### src/rtl/alu_op_sequencer_pkg.sv
// Shared definitions for the ALU op sequencer: funct codes, result-mux
// encodings, the sequencer state type and a small decode helper.
package alu_pkg;

  // MIPS R-type funct codes handled by the sequencer
  localparam logic [5:0] F_AND   = 6'b100100;
  localparam logic [5:0] F_OR    = 6'b100101;
  localparam logic [5:0] F_ADD   = 6'b100000;
  localparam logic [5:0] F_SUB   = 6'b100010;
  localparam logic [5:0] F_SLT   = 6'b101010;
  localparam logic [5:0] F_SRL   = 6'b000010;
  localparam logic [5:0] F_MULTU = 6'b011001;
  localparam logic [5:0] F_MFHI  = 6'b010000;
  localparam logic [5:0] F_MFLO  = 6'b010010;
  localparam logic [5:0] F_DIVU  = 6'b011011;

  // Result mux select encodings
  localparam logic [1:0] SEL_ALU = 2'd0;
  localparam logic [1:0] SEL_SHT = 2'd1;
  localparam logic [1:0] SEL_HI  = 2'd2;
  localparam logic [1:0] SEL_LO  = 2'd3;

  typedef enum logic [1:0] {
    ST_IDLE = 2'd0,
    ST_EXEC = 2'd1,
    ST_MUL  = 2'd2,
    ST_WB   = 2'd3
  } state_e;

  // True for the codes whose funct value is passed straight to the ALU
  function automatic logic is_alu_op(input logic [5:0] f);
    return (f == F_AND) || (f == F_OR) || (f == F_ADD) ||
           (f == F_SUB) || (f == F_SLT);
  endfunction

endpackage

### src/rtl/alu_op_sequencer_if.sv
// Request/control bundle between instruction decode, the sequencer and the
// datapath. Optional divider controls exist only with DIVU_SUPPORT_EN.
interface alu_op_sequencer_if;

  logic       req_valid;
  logic       req_ready;
  logic [5:0] funct;
  logic [5:0] alu_signal;
  logic       shift_en;
  logic       mul_en;
  logic       mul_start;
  logic       hilo_we;
  logic [1:0] out_sel;
  logic       done;
  logic       err;
`ifdef DIVU_SUPPORT_EN
  logic       div_en;
  logic       div_start;

  modport master (
    output req_valid, funct,
    input  req_ready, alu_signal, shift_en, mul_en, mul_start, hilo_we,
           out_sel, done, err, div_en, div_start
  );
  modport slave (
    input  req_valid, funct,
    output req_ready, alu_signal, shift_en, mul_en, mul_start, hilo_we,
           out_sel, done, err, div_en, div_start
  );
`else
  modport master (
    output req_valid, funct,
    input  req_ready, alu_signal, shift_en, mul_en, mul_start, hilo_we,
           out_sel, done, err
  );
  modport slave (
    input  req_valid, funct,
    output req_ready, alu_signal, shift_en, mul_en, mul_start, hilo_we,
           out_sel, done, err
  );
`endif

endinterface

### src/rtl/alu_op_cycle_counter.sv
// Step counter for multi-cycle operations: clear has priority over enable,
// tc flags the last step (count == TERM).
module alu_op_cycle_counter #(
  parameter int CNT_W = 6,
  parameter int TERM  = 31
) (
  input  logic clk,
  input  logic reset,
  input  logic clr,
  input  logic en,
  output logic tc
);

  logic [CNT_W-1:0] count_q;
  logic [CNT_W-1:0] count_d;

  // Next count: clear, step, or hold
  always_comb begin
    count_d = count_q;
    if (clr) begin
      count_d = {CNT_W{1'b0}};
    end else if (en) begin
      count_d = count_q + {{(CNT_W-1){1'b0}}, 1'b1};
    end else begin
      count_d = count_q;
    end
  end

  // Count register, async active-low reset
  always_ff @(posedge clk or negedge reset) begin
    if (!reset) begin
      count_q <= {CNT_W{1'b0}};
    end else begin
      count_q <= count_d;
    end
  end

  assign tc = (count_q == CNT_W'(TERM));

endmodule

### src/rtl/alu_op_sequencer.sv
// ALU op sequencer: accepts one funct per handshake and drives registered
// datapath controls. MULTU (and DIVU when DIVU_SUPPORT_EN is defined) hold
// the unit enable for MUL_CYCLES cycles and then write HI/LO.
module alu_op_sequencer
  import alu_pkg::*;
#(
  parameter int MUL_CYCLES = 32,
  parameter int CNT_W      = 6
) (
  input  logic               clk,
  input  logic               reset,
  alu_op_sequencer_if.slave  bus
);

  state_e     state_q, state_d;
  logic [5:0] funct_q, funct_d;
  logic       xfer, long_req, is_div, cnt_en, cnt_clr, cnt_tc;

  logic [5:0] alu_signal_q, alu_signal_d;
  logic [1:0] out_sel_q, out_sel_d;
  logic       shift_en_q, shift_en_d, mul_en_q, mul_en_d;
  logic       mul_start_q, mul_start_d, hilo_we_q, hilo_we_d;
  logic       done_q, done_d, err_q, err_d;
  logic       div_en_q, div_en_d, div_start_q, div_start_d;

  assign bus.req_ready = (state_q == ST_IDLE);
  assign xfer          = bus.req_valid && (state_q == ST_IDLE);
  assign funct_d       = xfer ? bus.funct : funct_q;

`ifdef DIVU_SUPPORT_EN
  assign long_req = (bus.funct == F_MULTU) || (bus.funct == F_DIVU);
  assign is_div   = (funct_d == F_DIVU);
`else
  assign long_req = (bus.funct == F_MULTU);
  assign is_div   = 1'b0;
`endif

  // Step counter runs only in MUL and rewinds on the last step
  assign cnt_en  = (state_q == ST_MUL);
  assign cnt_clr = !cnt_en || cnt_tc;

  alu_op_cycle_counter #(.CNT_W(CNT_W), .TERM(MUL_CYCLES - 1)) u_cnt (
    .clk   (clk),
    .reset (reset),
    .clr   (cnt_clr),
    .en    (cnt_en),
    .tc    (cnt_tc)
  );

  // State, latched funct and output registers
  always_ff @(posedge clk or negedge reset) begin
    if (!reset) begin
      state_q      <= ST_IDLE;
      funct_q      <= 6'b000000;
      alu_signal_q <= 6'b000000;
      out_sel_q    <= SEL_ALU;
      shift_en_q   <= 1'b0;
      mul_en_q     <= 1'b0;
      mul_start_q  <= 1'b0;
      hilo_we_q    <= 1'b0;
      done_q       <= 1'b0;
      err_q        <= 1'b0;
      div_en_q     <= 1'b0;
      div_start_q  <= 1'b0;
    end else begin
      state_q      <= state_d;
      funct_q      <= funct_d;
      alu_signal_q <= alu_signal_d;
      out_sel_q    <= out_sel_d;
      shift_en_q   <= shift_en_d;
      mul_en_q     <= mul_en_d;
      mul_start_q  <= mul_start_d;
      hilo_we_q    <= hilo_we_d;
      done_q       <= done_d;
      err_q        <= err_d;
      div_en_q     <= div_en_d;
      div_start_q  <= div_start_d;
    end
  end

  // Next-state: EXEC and WB last one cycle, MUL runs until terminal count
  always_comb begin
    state_d = state_q;
    case (state_q)
      ST_IDLE: begin
        if (xfer) begin
          state_d = long_req ? ST_MUL : ST_EXEC;
        end else begin
          state_d = ST_IDLE;
        end
      end
      ST_EXEC: state_d = ST_IDLE;
      ST_MUL: begin
        if (cnt_tc) begin
          state_d = ST_WB;
        end else begin
          state_d = ST_MUL;
        end
      end
      ST_WB:   state_d = ST_IDLE;
      default: state_d = ST_IDLE;
    endcase
  end

  // Output decode from the upcoming state so every control is a flop
  always_comb begin
    alu_signal_d = 6'b000000;
    out_sel_d    = SEL_ALU;
    shift_en_d   = 1'b0;
    mul_en_d     = 1'b0;
    mul_start_d  = 1'b0;
    hilo_we_d    = 1'b0;
    done_d       = 1'b0;
    err_d        = 1'b0;
    div_en_d     = 1'b0;
    div_start_d  = 1'b0;
    case (state_d)
      ST_EXEC: begin
        done_d = 1'b1;
        if (is_alu_op(funct_d)) begin
          alu_signal_d = funct_d;
        end else if (funct_d == F_SRL) begin
          shift_en_d = 1'b1;
          out_sel_d  = SEL_SHT;
        end else if (funct_d == F_MFHI) begin
          out_sel_d = SEL_HI;
        end else if (funct_d == F_MFLO) begin
          out_sel_d = SEL_LO;
        end else begin
          err_d = 1'b1;
        end
      end
      ST_MUL: begin
        if (is_div) begin
          div_en_d    = 1'b1;
          div_start_d = (state_q == ST_IDLE);
        end else begin
          mul_en_d    = 1'b1;
          mul_start_d = (state_q == ST_IDLE);
        end
      end
      ST_WB: begin
        hilo_we_d = 1'b1;
        done_d    = 1'b1;
        out_sel_d = SEL_HI;
      end
      default: begin
        done_d = 1'b0;
      end
    endcase
  end

  assign bus.alu_signal = alu_signal_q;
  assign bus.out_sel    = out_sel_q;
  assign bus.shift_en   = shift_en_q;
  assign bus.mul_en     = mul_en_q;
  assign bus.mul_start  = mul_start_q;
  assign bus.hilo_we    = hilo_we_q;
  assign bus.done       = done_q;
  assign bus.err        = err_q;
`ifdef DIVU_SUPPORT_EN
  assign bus.div_en     = div_en_q;
  assign bus.div_start  = div_start_q;
`else
  logic unused_div;
  assign unused_div = div_en_q ^ div_start_q;
`endif

endmodule
### src/flat_wrapper.sv
// flat-port wrapper written by rule: the top's interface ports become plain ports
module alu_op_sequencer_flat import alu_pkg::*;
#(
  parameter int MUL_CYCLES = 32,
  parameter int CNT_W      = 6
)
  (clk, reset, bus_req_valid, bus_funct, bus_req_ready, bus_alu_signal, bus_shift_en, bus_mul_en, bus_mul_start, bus_hilo_we, bus_out_sel, bus_done, bus_err);
  alu_op_sequencer_if bus_i ();
  input  logic clk;
  input  logic reset;
  input wire logic [$bits(bus_i.req_valid)-1:0] bus_req_valid;
  input wire logic [$bits(bus_i.funct)-1:0] bus_funct;
  output wire logic [$bits(bus_i.req_ready)-1:0] bus_req_ready;
  output wire logic [$bits(bus_i.alu_signal)-1:0] bus_alu_signal;
  output wire logic [$bits(bus_i.shift_en)-1:0] bus_shift_en;
  output wire logic [$bits(bus_i.mul_en)-1:0] bus_mul_en;
  output wire logic [$bits(bus_i.mul_start)-1:0] bus_mul_start;
  output wire logic [$bits(bus_i.hilo_we)-1:0] bus_hilo_we;
  output wire logic [$bits(bus_i.out_sel)-1:0] bus_out_sel;
  output wire logic [$bits(bus_i.done)-1:0] bus_done;
  output wire logic [$bits(bus_i.err)-1:0] bus_err;
  assign bus_i.req_valid = bus_req_valid;
  assign bus_i.funct = bus_funct;
  assign bus_req_ready = bus_i.req_ready;
  assign bus_alu_signal = bus_i.alu_signal;
  assign bus_shift_en = bus_i.shift_en;
  assign bus_mul_en = bus_i.mul_en;
  assign bus_mul_start = bus_i.mul_start;
  assign bus_hilo_we = bus_i.hilo_we;
  assign bus_out_sel = bus_i.out_sel;
  assign bus_done = bus_i.done;
  assign bus_err = bus_i.err;
  alu_op_sequencer #(.MUL_CYCLES(MUL_CYCLES), .CNT_W(CNT_W)) u_core (.clk(clk), .reset(reset), .bus(bus_i));
endmodule
### config.mk
export PLATFORM = asap7
export DESIGN_NAME = alu_op_sequencer_flat
export DESIGN_NICKNAME = d
export VERILOG_FILES = /design/src/rtl/alu_op_sequencer_pkg.sv /design/src/rtl/alu_op_sequencer_if.sv /design/src/rtl/alu_op_cycle_counter.sv /design/src/rtl/alu_op_sequencer.sv /design/src/flat_wrapper.sv
export SDC_FILE = /design/constraint.sdc
export NUM_CORES = 1
export LEC_CHECK = 0
export ABC_AREA = 1
export BUFFER_PORTS_ARGS = -buffer_cell BUFx3_ASAP7_75t_R
export CORE_MARGIN = 1
export CORE_UTILIZATION = 50
export CORNER = BC
export DETAILED_ROUTE_END_ITERATION = 12
export GPL_ROUTABILITY_DRIVEN = 1
export MAX_ROUTING_LAYER = M5
export PLACE_DENSITY = 0.72
export SYNTH_ARGS = -nofsm -noshare
export SYNTH_HDL_FRONTEND = slang
export SYNTH_SLANG_ARGS = --single-unit
### constraint.sdc
# times in ps, capacitances in fF
create_clock -name clk -period 250 [get_ports clk]
set_input_delay 12.5 -clock clk [delete_from_list [all_inputs] [get_ports clk]]
set_output_delay 12.5 -clock clk [all_outputs]
set_load 0.5 [all_outputs]
==> results.cfg, run 1 <==
[outcome]
status = complete, no violations

[placed_design]
gp_congestion = 0.531
io_buffers = 22
preCtsSetupSlack_ps = 50.7
dpl.hpwl_um = 251
placed_cells = 239

[routing]
routed_via_density = 4.98
vias = 1271
firstDrtPassIters = 3
drtAntennaViolNets = 0
drt-initial-drc-count = 11
finalWirelength_um = 302
drcViolationCount = 0
wl_per_cell_um = 1.18

[clock_tree]
clk_latency_ps = 37
h-tree-depth = 1
clockBufferDepth = 2
clkSinkCount = 26
cts_tree = done
clkSlewWorstSetupHoldPaths_ps = 33
root_buffer = BUFx2
cts_buffers = 3
cts_resized = 0

[yosys]
ys_ff_latch = 26
synth_xor_xnor_area_share_pct = 0
yosys.area.top_type_share_pct = 47.0
ys.warnings.count = 1
synth_comb_area_leader = simple AND/OR/NAND/NOR gates
synthSimpleGateAreaFrac_pct = 24.0
yosysTopAreaCell = DFFASRHQNx1
yosysUniqueCellTypes = 25
synthAdderAreaFrac_pct = 0
synth_area_leaders = DFFASRHQNx1 (47%), OAI21x1 (13%), INVx1 (7.9%)
synth_compound_area_share_pct = 16.2
yosysSeqAreaShare_pct = 47.0
syn_avg_cell_area_um2 = 0.140
syn_inst = 150
syn_area_um2 = 21.0

[cells_and_area]
syn_to_final_growth_pct = 22.5
nets = 219
num-fill-cells = 226
drive_above_1_share_pct = 23.0
finalNonFillerCells = 255
num_antenna_cells = 0

[floorplanning]
start_util_pct = 52.6
placementRows = 23
die_x_um = 8.48
coreArea_um2 = 39.9
dieHeight_um = 8.48
dieArea_um2 = 71.9
num_io_pins = 24

[sta]
max-slew-margin-rel_pct = 74.2
skew_ps = 3.09
fin_tns_setup_ps = 0
rsz0062_at_grt = false
tightest_slew_ps = 82.7
fmax_mhz = 4930
hold_violations = 0
fin_crit_sh_pct = 81.1
min_period_ps = 203
finalMaxSlewViolations = 0
setup_slack_ps = 47.3
setup_violations = 0

[flow_run]
cap_violations = 0

[worst_setup_path]
critical_path_required_ps = 274
critPathCaptureType = flop
critPathArrivalTime_ps = 227
crit_type = flop to flop
worstSetupStartpointType = flop
ff2ff_setup_slack_ps = 47
path_max_fanout = 12

[hold_path]
hold_path_class = input port to flop

[global_route]
overflow = 0
grt_max_degree = 27
grtUsageTotal_pct = 7.51
grt_pass1_wl_um = 518
grt_pass1_vias = 1274

[pwr]
leakage_nw = 10.8
power_density_nw_per_um2 = 10600
peakVddDrop_mv = 3.84
[worst paths after layout]
check	start	endpoint	depth (start not counted)
max	u_core.state_q[0]	u_core.bus.alu_signal[1]	7
min	bus_funct[5]	u_core.funct_q[5]	4
max reg2reg	u_core.state_q[0]	u_core.bus.alu_signal[1]	7
min reg2reg	u_core.u_cnt.count_q[0]	u_core.u_cnt.count_q[0]	1
max in group asynchronous	reset	u_core.funct_q[1]	3
min in group asynchronous	reset	u_core.state_q[1]	3
[stage by stage]
stage	total power [mW]	instance area [um2]	utilization [%]	hold WS (ps)
2_1_floorplan	0.192	22.1	-	-4.40
3_3_place_gp	0.203	24.5	61.5	18.8
3_5_place_dp	0.204	24.5	61.5	19.1
4_1_cts	0.274	25.6	64.0	0.0357
5_1_grt	0.284	25.7	64.4	0.387
6_report	0.272	25.7	64.4	0.588
[Yosys cell counts]
cell	count
AND2x2	2
AND3x1	8
AND3x2	1
AND4x1	1
AO21x1	3
AOI21x1	3
BUFx12f	1
BUFx16f	1
BUFx2	1
BUFx6f	1
DFFASRHQNx1	26
INVx1	38
INVx2	1
INVx3	1
NAND2x1	11
NAND2x2	2
NAND3x1	2
NAND3x2	1
NOR2x1	15
NOR2x2	1
NOR3x1	4
OA21x2	1
OAI21x1	23
TIEHIx1	1
TIELOx1	1
[sequential cells by signal, summed over array words and instances, names as in the netlist]
name                   cells
u_core.bus.shift_en        1
u_core.u_cnt.count_q       6
u_core.bus.alu_signal      5
u_core.state_q             2
u_core.bus.out_sel         2
u_core.bus.hilo_we         1
u_core.bus.mul_en          1
u_core.bus.err             1
u_core.bus.mul_start       1
u_core.funct_q             6
[power by group]
| part | internal [mW] | switching (mW) |
|---|---|---|
| clock | 0.0189 | 0.0481 |
| sequential | 0.108 | 0.00645 |
| combinational | 0.0299 | 0.0609 |
| total | 0.156 | 0.115 |
[cells by family (layout without fill, tap and decap cells)]
family	count (synthesis)	after routing
compound gates	30	30
buf+inv	44	78
flops	26	26
simple gates	48	48
other cells	2	27
[placed cells by master (no fill, tap or decap), types with 2 or more instances in the layout]
cell         synthesis  layout
NAND2x2              2       2
OAI21x1             23      23
NAND3x1              2       2
AO21x1               3       3
NAND2x1             11      11
TIEHIx1              1      26
BUFx3                0      22
INVx3                1       2
AND2x2               2       2
INVx1               38      38
NOR2x1              15      15
AOI21x1              3       3
DFFASRHQNx1         26      26
NOR3x1               4       4
AND3x1               8       8
BUFx2                1      15
[worst max-delay path, cell delays in order, from the launching register on]
cell and delay [ps]:
DFFASRHQNx1 67, NAND2x2 39, OAI21x1 13, OAI21x1 15, NAND2x1 14, NOR2x1 14, NAND2x2 15, NOR3x1 10
[routing by layer]
layer,global-route usage [%],wire [um]
M3,12.0,156
M6,-,0
M5,2.00,11
M2,12.5,117
M4,1.49,17
M7,-,0
[final cells by class]
class / count / area, um2 / area share, %
clock buffer: 3 / 0.219 / 0.851
clock inverter: 1 / 0.0729 / 0.284
inverter: 40 / 1.79 / 6.98
multi-input combinational: 78 / 8.44 / 32.8
sequential: 26 / 9.86 / 38.3
tap: 46 / 1.34 / 5.22
tie: 27 / 1.18 / 4.59
timing repair buffer: 34 / 2.80 / 10.9
[what timing repair did]
action	CTS	global route
endpoints found under the hold margin	36	2
setup buffers	0	0
hold buffers	10	2
setup endpoints to repair	0	0
Note: power is estimated with default switching activity, not from simulation.
==> run 2, diff against run 1 <==
==> constraint.sdc (replaced) <==
# times in ps, capacitances in fF
create_clock -name clk -period 210 [get_ports clk]
set_input_delay 10.5 -clock clk [delete_from_list [all_inputs] [get_ports clk]]
set_output_delay 10.5 -clock clk [all_outputs]
set_load 0.5 [all_outputs]
==> results.cfg, run 2 (synthesized netlist as in run 1, its figures left out) <==
[floorplanning]
placementRows = 23
dieHeight_um = 8.48
num_io_pins = 24
die_x_um = 8.48
start_util_pct = 52.6
coreArea_um2 = 39.9
dieArea_um2 = 71.9

[cells_and_area]
final_common_cell = INVx1
finalNonFillerCells = 258
multi_input_comb_area_um2 = 8.44
nets = 222
final_core_util_pct = 65.3
num_antenna_cells = 0
most-common-layout-cells = INVx1 (38), DFFASRHQNx1 (26), TIEHIx1 (26), BUFx3 (24), OAI21x1 (23)
fin_area_um2 = 26.1
num-fill-cells = 224
drive_above_1_share_pct = 24.1
seq_area_um2 = 9.86
syn_to_final_growth_pct = 24.2

[clock_tree]
cts_tree = done
root_buffer = BUFx2
clk_latency_ps = 37
clkSlewWorstSetupHoldPaths_ps = 31
clkSinkCount = 26
cts_buffers = 3
cts_resized = 0
h-tree-depth = 1
clockBufferDepth = 2

[hold_path]
hold_path_class = input port to asynchronous set/reset pin

[sta]
fmax_mhz = 4960
setup_violations = 0
setup_slack_ps = 8.43
max-slew-margin-rel_pct = 74.8
fin_hold_ws_ps = 1.47
rsz0062_at_grt = false
min_period_ps = 202
finalMaxSlewViolations = 0
fin_tns_setup_ps = 0
tightest_slew_ps = 80.6
hold_violations = 0
fin_crit_sh_pct = 96.0
skew_ps = 3.47

[worst_setup_path]
crit_start = u_core.state_q[1]
critical_path_required_ps = 242
worstSetupStartpointType = flop
r2r-start = u_core.state_q[1]
path_max_fanout = 13
critPathCaptureType = flop
crit_type = flop to flop
critPathArrivalTime_ps = 234

[placed_design]
dpl.hpwl_um = 249
placed_cells = 240
placed_area_um2 = 24.6
gp_congestion = 0.528
preCtsSetupSlack_ps = 10.5
io_buffers = 22

[pwr]
pwr-share-seq_pct = 39.8
leakage_nw = 11.1
peakVddDrop_mv = 4.89
power_density_nw_per_um2 = 13100
pwr-share-comb_pct = 32.3
switching_power_mw = 0.135
p_int_mw = 0.206
clkPwrFrac_pct = 27.9
finalPower_mw = 0.342
switching_share_pct = 39.6

[flow_run]
cap_violations = 0

[global_route]
overflow = 0
grt_pass1_vias = 1296
grtUsageTotal_pct = 7.80
grt_pass1_wl_um = 539
grt_max_degree = 27

[routing]
vias = 1330
drtAntennaViolNets = 0
firstDrtPassIters = 2
drcViolationCount = 0
drt-initial-drc-count = 21
routed_via_density = 5.16
finalWirelength_um = 307
wl_per_cell_um = 1.19

[outcome]
status = complete, no violations
run 2: cell types whose count changed in the layout (fill, tap and decap cells not counted):
cell   change
BUFx3      +2
BUFx2      +1
BUFx8      +1
INVx3      -1
run 2: what timing repair did:
item | in CTS | in global routing
setup buffers | 0 | 1
endpoints found under the setup margin | 0 | 6
hold endpoints to repair | 36 | 0
hold buffers | 13 | 0
run 2: final cells by class:
type                    instances  share of cell area [%]
clock buffers                   4                    1.51
flip-flops and latches         26                    37.8
tie cells                      27                    4.53
multi-input cells              78                    32.4
well taps                      46                    5.15
repair buffers                 37                    11.7
inverters                      40                    6.88
run 2: power groups by stage:
stage	clock network [mW]	registers, mW	logic (mW)
floorplan	0	0.139	0.0890
global placement	0	0.139	0.103
detailed placement	0	0.140	0.105
CTS	0.0975	0.136	0.110
global route	0.103	0.136	0.116
finish	0.0955	0.136	0.110
run 2: layer usage:
metal | global-route usage [%] | wire (um) | part of all wire [%]
M2 | 12.5 | 115 | 37
M3 | 12.9 | 158 | 51
M4 | 1.79 | 22 | 7.2
M5 | 1.88 | 11 | 3.6
M6 | - | 0 | 0
M7 | - | 0 | 0
run 2: worst max-delay path, stage by stage, from the launching register on:
cell and delay (ps):
DFFASRHQNx1 66, NAND3x2 42, OAI21x1 24, NAND2x1 17
NOR2x1 15, NAND2x2 18, NOR3x1 11
run 2: path summary, 6_finish.rpt:
check                                           endpoint  slack, ps  cells after the start
worst min-delay path                   u_core.state_q[0]          1                      3
worst min register to register         u_core.funct_q[5]         48                      3
max in group asynchronous              u_core.funct_q[1]        187                      3
worst max register to register  u_core.bus.alu_signal[1]          8                      6
worst max-delay path            u_core.bus.alu_signal[1]          8                      6
min in group clk                       u_core.funct_q[3]          3                      4
==> run 3, diff against run 2 <==
--- a/config.mk
+++ b/config.mk
@@ -7,13 +7,15 @@
 export LEC_CHECK = 0
 export ABC_AREA = 1
 export BUFFER_PORTS_ARGS = -buffer_cell BUFx3_ASAP7_75t_R
+export CELL_PAD_IN_SITES_DETAIL_PLACEMENT = 1
+export CELL_PAD_IN_SITES_GLOBAL_PLACEMENT = 1
 export CORE_MARGIN = 1
-export CORE_UTILIZATION = 50
+export CORE_UTILIZATION = 45
 export CORNER = BC
 export DETAILED_ROUTE_END_ITERATION = 12
 export GPL_ROUTABILITY_DRIVEN = 1
 export MAX_ROUTING_LAYER = M5
-export PLACE_DENSITY = 0.72
+export PLACE_DENSITY = 0.79
 export SYNTH_ARGS = -nofsm -noshare
 export SYNTH_HDL_FRONTEND = slang
 export SYNTH_SLANG_ARGS = --single-unit
==> results.cfg, run 3 (synthesized netlist as in run 1, its figures left out) <==
[routing]
finalWirelength_um = 365
vias = 1384
drtAntennaViolNets = 0
wl_per_cell_um = 1.38
firstDrtPassIters = 2
routed_via_density = 5.22
drcViolationCount = 0
drt-initial-drc-count = 10

[clock_tree]
clkSlewWorstSetupHoldPaths_ps = 31
h-tree-depth = 1
clockBufferDepth = 2
clk_latency_ps = 37
cts_tree = done
clkSinkCount = 26
cts_buffers = 3
root_buffer = BUFx2

[sta]
fin_crit_sh_pct = 93.8
tightest_slew_ps = 81.8
rsz0062_at_grt = false
finalMaxSlewViolations = 0
hold_violations = 0
fmax_mhz = 5070
skew_ps = 3.46
max-slew-margin-rel_pct = 74.4
min_period_ps = 197
fin_tns_setup_ps = 0
setup_violations = 0

[pwr]
clkPwrFrac_pct = 27.4
power_density_nw_per_um2 = 13100
p_int_mw = 0.211
switching_share_pct = 39.6
switching_power_mw = 0.138
leakage_nw = 11.9
pwr-share-seq_pct = 38.8
peakVddDrop_mv = 3.02
pwr-share-comb_pct = 33.8

[cells_and_area]
final_common_cell = INVx1
final_core_util_pct = 61.1
num-fill-cells = 336
seq_area_um2 = 9.86
drive_above_1_share_pct = 25.8
multi_input_comb_area_um2 = 8.44
fin_area_um2 = 26.7
num_antenna_cells = 0
most-common-layout-cells = INVx1 (38), BUFx3 (26), DFFASRHQNx1 (26), TIEHIx1 (26), OAI21x1 (23)
syn_to_final_growth_pct = 27.4
finalNonFillerCells = 265
nets = 227

[floorplanning]
die_x_um = 8.83
dieHeight_um = 8.83
num_io_pins = 24
placementRows = 24
start_util_pct = 48.0
dieArea_um2 = 77.9
coreArea_um2 = 43.7

[worst_setup_path]
critPathCapture = u_core.bus.alu_signal[0]
rr_worst_depth = 7
crit_start = u_core.state_q[0]
worstSetupStartpointType = flop
critical_path_depth = 7
critPathArrivalTime_ps = 221
crit_type = flop to flop
critPathTopFamily = simple AND/OR/NAND/NOR gates
slowest_stage = DFFASRHQNx1
r2r-start = u_core.state_q[0]
crit_path_max_incr_delay_ps = 62
critPathCaptureType = flop
crit_chain = NAND2x2 -> OAI21x1 -> OAI21x1 -> NAND2x1 -> NOR2x1 -> NAND2x2 -> NOR3x1
critical_path_required_ps = 234
r2r-end = u_core.bus.alu_signal[0]
ff2ff_setup_slack_ps = 13
critPathBufInv = 0
path_max_fanout = 12

[placed_design]
gp_congestion = 0.504
dpl.hpwl_um = 277
placed_cells = 242
io_buffers = 22
placed_area_um2 = 24.7

[global_route]
grt_pass1_wl_um = 624
grtUsageTotal_pct = 8.09
overflow = 0
grt_max_degree = 27
grt_pass1_vias = 1413

[hold_path]
hold_path_class = input port to asynchronous set/reset pin

[flow_run]
cap_violations = 0

[outcome]
status = complete, no violations
run 3: worst min-delay path by stage:
| stage | from | to | slack [ps] | depth (start not counted) |
|---|---|---|---|---|
| finish | reset | u_core.state_q[1] | 0.8 | 3 |
| floorplan | reset | u_core.bus.alu_signal[0] | -6 | 0 |
| detailed placement | reset | u_core.bus.mul_en | 17 | 1 |
| global placement | reset | u_core.bus.mul_en | 17 | 1 |
| CTS | bus_funct[3] | u_core.funct_q[3] | 0.8 | 4 |
| global route | bus_funct[3] | u_core.funct_q[3] | 0.5 | 4 |
run 3: what timing repair did:
action / CTS / global route
hold endpoints to repair: 36 / 0
hold buffers: 13 / 0
setup buffers: 0 / 6
resized for setup: 0 / 0
setup endpoints to repair: 0 / 6
run 3: power by group through the flow:
stage,logic (mW),registers (mW),clock network [mW]
3_5_place_dp,0.105,0.140,0
2_1_floorplan,0.0890,0.139,0
5_1_grt,0.125,0.136,0.102
3_3_place_gp,0.104,0.139,0
6_report,0.118,0.135,0.0957
4_1_cts,0.111,0.136,0.0972
run 3: layout make-up:
class	count	share of cell area [%]
flip-flops and latches	26	36.9
well taps	48	5.24
tie cells	27	4.42
inverters	40	6.71
repair buffers	42	13.7
multi-input cells	78	31.6
clock buffers	4	1.47
run 3: per-stage QoR:
stage / setup slack, ps / power, mW / hold slack, ps
detailed placement: 9.63 / 0.245 / 16.6
CTS: 4.97 / 0.344 / 0.750
floorplan: 23.8 / 0.228 / -6.40
finish: 12.9 / 0.349 / 0.780
global route: 3.76 / 0.363 / 0.535
global placement: 13.5 / 0.243 / 16.6
run 3: worst min-delay path, delay by kind of cell:
kind                   cells  cell delay (ps)
buffers and inverters      3               58
run 3: per-layer routing:
| metal | part of all wire, % | vias up | global-route usage [%] | wire length, um |
|---|---|---|---|---|
| M4 | 6.0 | 16 | 1.49 | 22 |
| M5 | 3.6 | 0 | 2.12 | 13 |
| M3 | 54 | 51 | 13.0 | 196 |
| M7 | 0 | - | - | 0 |
| M1 | - | 557 | - | - |
| M6 | 0 | 0 | - | 0 |
| M2 | 36 | 760 | 13.5 | 132 |
